### config.mk
export PLATFORM = ihp-sg13g2
export DESIGN_NAME = avst_pkt_gen_flat
export DESIGN_NICKNAME = d
export VERILOG_FILES = /design/src/rtl/avst_pkt_gen_pkg.sv /design/src/rtl/generic_func_pack.sv /design/src/rtl/avst_pkt_gen_if.sv /design/src/rtl/avst_beat_fmt.sv /design/src/rtl/avst_pkt_gen.sv /design/src/flat_wrapper.sv
export SDC_FILE = /design/constraint.sdc
export NUM_CORES = 1
export LEC_CHECK = 0
export BUFFER_PORTS_ARGS = -buffer_cell sg13g2_buf_4
export CORE_MARGIN = 25
export CORE_UTILIZATION = 55
export CTS_CLUSTER_DIAMETER = 30
export DETAILED_ROUTE_END_ITERATION = 6
export PLACE_DENSITY_LB_ADDON = 0.15
export SYNTH_ARGS = -nofsm -noshare
export SYNTH_HDL_FRONTEND = slang
export SYNTH_SLANG_ARGS = --single-unit
### constraint.sdc
create_clock -name clk_i -period 5.26 [get_ports clk_i]
set_input_delay 0.789 -clock clk_i [delete_from_list [all_inputs] [get_ports clk_i]]
set_output_delay 0.789 -clock clk_i [all_outputs]
set_load 0.005 [all_outputs]
### src/rtl/avst_pkt_gen_pkg.sv
// rtl/avst_pkt_gen_pkg.sv - FSM state type and field widths for the packet generator
package avst_pkt_gen_pkg;

  localparam int LEN_W  = 16;
  localparam int CNT_W  = 16;
  localparam int GAP_W  = 8;
  localparam int STAT_W = 32;

  typedef enum logic [1:0] {
    IDLE = 2'd0,
    SEND = 2'd1,
    GAP  = 2'd2
  } state_e;

endpackage

### src/rtl/generic_func_pack.sv
// rtl/generic_func_pack.sv - shared elaboration-time math helpers
package generic_func_pack;

  function automatic int log2(input int value);
    int r;
    r = 0;
    while ((1 << r) < value) r++;
    return r;
  endfunction

  function automatic bit is_pow2(input int value);
    return (value > 0) && ((value & (value - 1)) == 0);
  endfunction

endpackage

### src/rtl/avst_pkt_gen_if.sv
// rtl/avst_pkt_gen_if.sv - Avalon-ST style stream interface (avalon_st_if)
interface avalon_st_if #(
  parameter int DATA_WIDTH = 32
);
  import generic_func_pack::*;

  localparam int BYTES   = DATA_WIDTH / 8;
  localparam int EMPTY_W = (BYTES > 1) ? log2(BYTES) : 1;

  logic [DATA_WIDTH-1:0] data;
  logic [EMPTY_W-1:0]    empty;
  logic                  sop;
  logic                  eop;
  logic                  vld;
  logic                  rdy;

  modport master (output data, empty, sop, eop, vld, input rdy);
  modport slave  (input data, empty, sop, eop, vld, output rdy);

endinterface

### src/rtl/avst_beat_fmt.sv
// rtl/avst_beat_fmt.sv - combinational beat builder: byte k of packet p is (p+k) mod 256, byte 0 in MSBs
module avst_beat_fmt
  import avst_pkt_gen_pkg::*;
#(
  parameter int BYTES   = 4,
  parameter int EMPTY_W = 2
) (
  input  logic                 vld_i,
  input  logic [CNT_W-1:0]     pkt_idx_i,
  input  logic [LEN_W-1:0]     byte_off_i,
  input  logic [LEN_W-1:0]     rem_len_i,
  output logic [8*BYTES-1:0]   data_o,
  output logic [EMPTY_W-1:0]   empty_o
);

  always_comb begin
    data_o  = '0;
    empty_o = '0;
    if (vld_i) begin
      for (int i = 0; i < BYTES; i++) begin
        if (LEN_W'(i) < rem_len_i) begin
          data_o[8*(BYTES-1-i) +: 8] = 8'(pkt_idx_i + byte_off_i + LEN_W'(i));
        end
      end
      if (rem_len_i < LEN_W'(BYTES)) begin
        empty_o = EMPTY_W'(LEN_W'(BYTES) - rem_len_i);
      end
    end
  end

endmodule

### src/rtl/avst_pkt_gen.sv
// rtl/avst_pkt_gen.sv - burst packet generator on avalon_st_if; AVST_PKT_GEN_STATS_EN adds beat/stall counters
module avst_pkt_gen
  import avst_pkt_gen_pkg::*;
#(
  parameter int MAX_PKT_BYTES = 2048
) (
  input  logic               clk_i,
  input  logic               rst_i,
  input  logic               start_i,
  input  logic [LEN_W-1:0]   pkt_len_i,
  input  logic [CNT_W-1:0]   num_pkts_i,
  input  logic [GAP_W-1:0]   gap_cycles_i,
  avalon_st_if.master        tx,
  output logic               busy_o,
  output logic               done_o,
  output logic [CNT_W-1:0]   pkt_cnt_o
`ifdef AVST_PKT_GEN_STATS_EN
  ,
  output logic [STAT_W-1:0]  beat_cnt_o,
  output logic [STAT_W-1:0]  stall_cnt_o
`endif
);

  localparam int DW      = $bits(tx.data);
  localparam int BYTES   = DW / 8;
  localparam int EMPTY_W = $bits(tx.empty);

  if ((DW % 8) != 0) begin : g_dw_check
    $error("avst_pkt_gen: tx data width %0d is not a multiple of 8", DW);
  end

  state_e             state_q, state_d;
  logic [LEN_W-1:0]   len_q, len_d, off_q, off_d;
  logic [CNT_W-1:0]   num_q, num_d, idx_q, idx_d, pkt_cnt_q, pkt_cnt_d;
  logic [GAP_W-1:0]   gap_q, gap_d, gap_cnt_q, gap_cnt_d;
  logic               done_q, done_d;

  logic               vld, xfer, last_beat, accept;
  logic [LEN_W-1:0]   rem_len, req_len;

  assign vld       = (state_q == SEND);
  assign rem_len   = len_q - off_q;
  assign last_beat = (rem_len <= LEN_W'(BYTES));
  assign xfer      = vld && tx.rdy;
  assign accept    = (state_q == IDLE) && start_i;
  assign req_len   = (pkt_len_i > LEN_W'(MAX_PKT_BYTES)) ? LEN_W'(MAX_PKT_BYTES) : pkt_len_i;

  always_comb begin
    state_d   = state_q;
    len_d     = len_q;
    off_d     = off_q;
    num_d     = num_q;
    idx_d     = idx_q;
    pkt_cnt_d = pkt_cnt_q;
    gap_d     = gap_q;
    gap_cnt_d = gap_cnt_q;
    done_d    = 1'b0;
    case (state_q)
      IDLE: begin
        if (accept) begin
          len_d     = req_len;
          num_d     = num_pkts_i;
          gap_d     = gap_cycles_i;
          idx_d     = '0;
          off_d     = '0;
          pkt_cnt_d = '0;
          // An empty burst completes immediately without entering SEND.
          if ((req_len == '0) || (num_pkts_i == '0)) done_d = 1'b1;
          else state_d = SEND;
        end
      end
      SEND: begin
        if (xfer) begin
          if (last_beat) begin
            pkt_cnt_d = pkt_cnt_q + CNT_W'(1);
            idx_d     = idx_q + CNT_W'(1);
            off_d     = '0;
            if (idx_q == num_q - CNT_W'(1)) begin
              state_d = IDLE;
              done_d  = 1'b1;
            end else if (gap_q != '0) begin
              state_d   = GAP;
              gap_cnt_d = gap_q;
            end
          end else begin
            off_d = off_q + LEN_W'(BYTES);
          end
        end
      end
      GAP: begin
        gap_cnt_d = gap_cnt_q - GAP_W'(1);
        if (gap_cnt_q == GAP_W'(1)) state_d = SEND;
      end
      default: state_d = IDLE;
    endcase
  end

  always_ff @(posedge clk_i) begin
    if (rst_i) begin
      state_q   <= IDLE;
      len_q     <= '0;
      off_q     <= '0;
      num_q     <= '0;
      idx_q     <= '0;
      pkt_cnt_q <= '0;
      gap_q     <= '0;
      gap_cnt_q <= '0;
      done_q    <= 1'b0;
    end else begin
      state_q   <= state_d;
      len_q     <= len_d;
      off_q     <= off_d;
      num_q     <= num_d;
      idx_q     <= idx_d;
      pkt_cnt_q <= pkt_cnt_d;
      gap_q     <= gap_d;
      gap_cnt_q <= gap_cnt_d;
      done_q    <= done_d;
    end
  end

  avst_beat_fmt #(
    .BYTES   (BYTES),
    .EMPTY_W (EMPTY_W)
  ) u_fmt (
    .vld_i      (vld),
    .pkt_idx_i  (idx_q),
    .byte_off_i (off_q),
    .rem_len_i  (rem_len),
    .data_o     (tx.data),
    .empty_o    (tx.empty)
  );

  // Outputs derive only from registers, so they hold while rdy is low.
  assign tx.vld    = vld;
  assign tx.sop    = vld && (off_q == '0);
  assign tx.eop    = vld && last_beat;
  assign busy_o    = (state_q != IDLE);
  assign done_o    = done_q;
  assign pkt_cnt_o = pkt_cnt_q;

`ifdef AVST_PKT_GEN_STATS_EN
  logic [STAT_W-1:0] beat_cnt_q, beat_cnt_d, stall_cnt_q, stall_cnt_d;

  always_comb begin
    beat_cnt_d  = beat_cnt_q;
    stall_cnt_d = stall_cnt_q;
    if (accept) begin
      beat_cnt_d  = '0;
      stall_cnt_d = '0;
    end else begin
      if (xfer && (beat_cnt_q != '1)) beat_cnt_d = beat_cnt_q + STAT_W'(1);
      if (vld && !tx.rdy && (stall_cnt_q != '1)) stall_cnt_d = stall_cnt_q + STAT_W'(1);
    end
  end

  always_ff @(posedge clk_i) begin
    if (rst_i) begin
      beat_cnt_q  <= '0;
      stall_cnt_q <= '0;
    end else begin
      beat_cnt_q  <= beat_cnt_d;
      stall_cnt_q <= stall_cnt_d;
    end
  end

  assign beat_cnt_o  = beat_cnt_q;
  assign stall_cnt_o = stall_cnt_q;
`endif

endmodule

### src/flat_wrapper.sv
// flat-port wrapper written by rule: the top's interface ports become plain ports
module avst_pkt_gen_flat import avst_pkt_gen_pkg::*;
#(
  parameter int MAX_PKT_BYTES = 2048
)
  (clk_i, rst_i, start_i, pkt_len_i, num_pkts_i, gap_cycles_i, busy_o, done_o, pkt_cnt_o, tx_data, tx_empty, tx_sop, tx_eop, tx_vld, tx_rdy);
  avalon_st_if #(.DATA_WIDTH(32)) tx_i ();
  input  logic clk_i;
  input  logic rst_i;
  input  logic start_i;
  input  logic [LEN_W-1:0] pkt_len_i;
  input  logic [CNT_W-1:0] num_pkts_i;
  input  logic [GAP_W-1:0] gap_cycles_i;
  output logic busy_o;
  output logic done_o;
  output logic [CNT_W-1:0] pkt_cnt_o;
  output wire logic [$bits(tx_i.data)-1:0] tx_data;
  output wire logic [$bits(tx_i.empty)-1:0] tx_empty;
  output wire logic [$bits(tx_i.sop)-1:0] tx_sop;
  output wire logic [$bits(tx_i.eop)-1:0] tx_eop;
  output wire logic [$bits(tx_i.vld)-1:0] tx_vld;
  input wire logic [$bits(tx_i.rdy)-1:0] tx_rdy;
  assign tx_data = tx_i.data;
  assign tx_empty = tx_i.empty;
  assign tx_sop = tx_i.sop;
  assign tx_eop = tx_i.eop;
  assign tx_vld = tx_i.vld;
  assign tx_i.rdy = tx_rdy;
  avst_pkt_gen #(.MAX_PKT_BYTES(MAX_PKT_BYTES)) u_core (.clk_i(clk_i), .rst_i(rst_i), .start_i(start_i), .pkt_len_i(pkt_len_i), .num_pkts_i(num_pkts_i), .gap_cycles_i(gap_cycles_i), .tx(tx_i), .busy_o(busy_o), .done_o(done_o), .pkt_cnt_o(pkt_cnt_o));
endmodule
==> results.toml <==
[cells_and_area]
area_growth_pct = 18.9
fillers = 1191
nets = 1158
drive_above_1_share = 0.116
antenna_cells = 0
fin_cells = 1115
fin_util = 0.679

[critical_path]
path_class = "register to output pin"
critPathCaptureType = "output pin"
cp_data_required_time_ns = 4.47
r2r_slack_ns = 2.61
ff2ff_path_depth = 13
crit_arrival_ns = 2.39
regToRegStartpoint = "u_core.off_q[4]"
r2r_end = "u_core.gap_cnt_q[2]"
critical_path.max_fanout = 8
worstSetupStartpoint = "u_core.off_q[4]"
startpoint_type = "register"

[power]
peakVddDrop_mv = 4.75
power_density_mw_per_mm2 = 134
p_leak_nw = 519
finalPower_w = 0.00203

[cts]
postCtsSetupBuffers = 0
ctsHoldBuffers = 0
cts-root-buf = "buf_8"
cts_resized = 0
clkTransAtPathRegs_ns = 0.03
cts-htree-levels = 4
cts_tree = "built"
cts_buffers = 17
cts_buffer_depth = 2
clock-sinks = 93
clock_latency_ns = 0.30

[timing]
clock.fmax_mhz = 314
setup_viol = 0
period_share = 0.605
fin_ws_ns = 2.08
final_max_slew_viol_count = 0
hold_viol_final = 0
skew_ns = 0.00245
setup_tns_ns = 0
rsz0062_at_grt = "no"
timing.final.crit_period_ns = 3.18
slew_headroom = 0.787
drv_fanout = 1
tightestPinTransition_ns = 0.534

[worst_hold_path]
hp-start = "u_core.num_q[14]"
min_path_cells = 2
holdPathEnd = "u_core.num_q[14]"
hold_class = "register to register"

[yosys]
ys_types = 37
synthesis.instances = 935
synth_warnings = 1
syn-cell-area_mm2 = 0.0128
avgSynthCellArea_um2 = 13.7
seq_area_frac_synth = 0.357
ys_seq_elements = 93

[run]
maxCapViolCount = 0

[global_routing]
grt_usage = 0.0904
grt_max_degree = 17
first_global_vias = 6849
grt_pass1_wl_um = 44100
antenna_found_initial = 0
grt_overflow = 0

[placement]
portBuffers = 98
placed_cells = 1095
dp_hpwl_um = 21700
place_congestion = 0.554
dpl_worst_slack_ns = 2.45

[detailed_routing]
via_per_inst = 6.13
wire_per_inst_um = 24.7
via_count = 6833
dr.pass1.iters = 5
first_iter_violations = 444
ant_nets = 0
drc = 0
wl_um = 27500

[floorplanning]
start_util = 0.571
die_area_mm2 = 0.0410
tapCellCount = 0
fp.coreArea_mm2 = 0.0224
io_pins = 99
rows = 39
die-width_um = 202
die_h_um = 202

[run_status]
violations = "fanout limit"
outcome = "finished, violations left"
per-stage QoR:
step | area [um2] | hold slack (ns)
6_report | 15200 | 0.308
5_1_grt | 15200 | 0.328
4_1_cts | 15200 | 0.312
3_5_place_dp | 14400 | 0.304
3_3_place_gp | 14400 | 0.300
2_1_floorplan | 13400 | 0.286
kinds of logic after synthesis:
kind of cell	after synthesis	share of synthesized area
AO/OA/AOI/OAI	164	0.128
flip-flops	93	0.357
other	1	0.000568
buffers and inverters	127	0.0853
multiplexers	18	0.0256
AND/OR/NAND/NOR	473	0.336
XOR/XNOR	59	0.0671
routing by layer:
metal / vias to the layer above / track usage / wire length [um]
Metal5: - / 0 / 23
Metal4: 7 / 0.00253 / 1100
Metal3: 167 / 0.153 / 13000
Metal2: 3103 / 0.212 / 13300
Metal1: 3556 / - / -
worst max-delay path by stage:
stage,end,slack (ns),depth (start not counted)
final,tx_data[14],2.08,12
after global routing,tx_data[14],1.80,12
after CTS,tx_data[14],2.10,12
after detailed placement,tx_data[14],2.45,12
after global placement,tx_data[14],2.52,12
after floorplan,tx_data[14],2.86,14
report_power, final:
group	switching [W]	internal, W
Combinational	0.000228	0.000123
Clock	0.000216	0.000457
Sequential	0.0000171	0.000986
critical path, stage by stage (launching register included):
cell and delay, ns:
dfrbpq_1 0.22, buf_1 0.14, inv_1 0.08, a21oi_1 0.05, a221oi_1 0.22, buf_1 0.19
nand3_1 0.10, and2_1 0.10, a221oi_1 0.18, nand3_1 0.19, o21ai_1 0.37, nor3_1 0.14
buf_4 0.11
cell type report:
class	instances	area [um2]	area share
inverters	35	191	0.0126
flip-flops and latches	93	4560	0.300
clock inverters	3	16.3	0.00108
multi-input cells	714	7120	0.469
tie cells	93	675	0.0445
clock buffers	17	749	0.0494
repair buffers	160	1870	0.123
state kept, by name, indices dropped and copies added, names as in the netlist:
signal,cells
u_core.done_o,1
u_core.gap_cnt_q,8
u_core.gap_q,8
u_core.idx_q,16
u_core.len_q,12
u_core.num_q,16
u_core.off_q,14
u_core.pkt_cnt_o,16
u_core.state_q,2
Yosys cell counts, drive strengths merged:
| cell | number | area share |
|---|---|---|
| and3 | 14 | 0.014 |
| o21ai | 45 | 0.032 |
| inv | 35 | 0.015 |
| or3 | 1 | 0.00099 |
| xnor2 | 40 | 0.045 |
| a21oi | 73 | 0.052 |
| a21o | 11 | 0.011 |
| nand2 | 100 | 0.057 |
| or4 | 7 | 0.0080 |
| nand3 | 48 | 0.034 |
| tiehi | 1 | 0.00057 |
| nand2b | 29 | 0.021 |
| nand4 | 32 | 0.027 |
| nor2b | 26 | 0.020 |
| nand3b | 5 | 0.0050 |
| nor3 | 34 | 0.024 |
| and2 | 26 | 0.018 |
| and4 | 15 | 0.017 |
| a221oi | 12 | 0.014 |
| xor2 | 19 | 0.022 |
| nor4 | 26 | 0.026 |
| or2 | 7 | 0.0050 |
| buf | 92 | 0.070 |
| a22oi | 23 | 0.020 |
| mux2 | 18 | 0.026 |
| dfrbpq | 93 | 0.36 |
| nor2 | 103 | 0.059 |
cell usage in the layout (no fill, tap or decap), types with 40 or more instances in the layout:
cell type and count:
nor2_1 102, nand2_1 99, buf_4 98, dfrbpq_1 93, tiehi 93, a21oi_1 72
buf_1 62, nand3_1 48, o21ai_1 45, xnor2_1 40
Note: power is estimated with default switching activity, not from simulation.
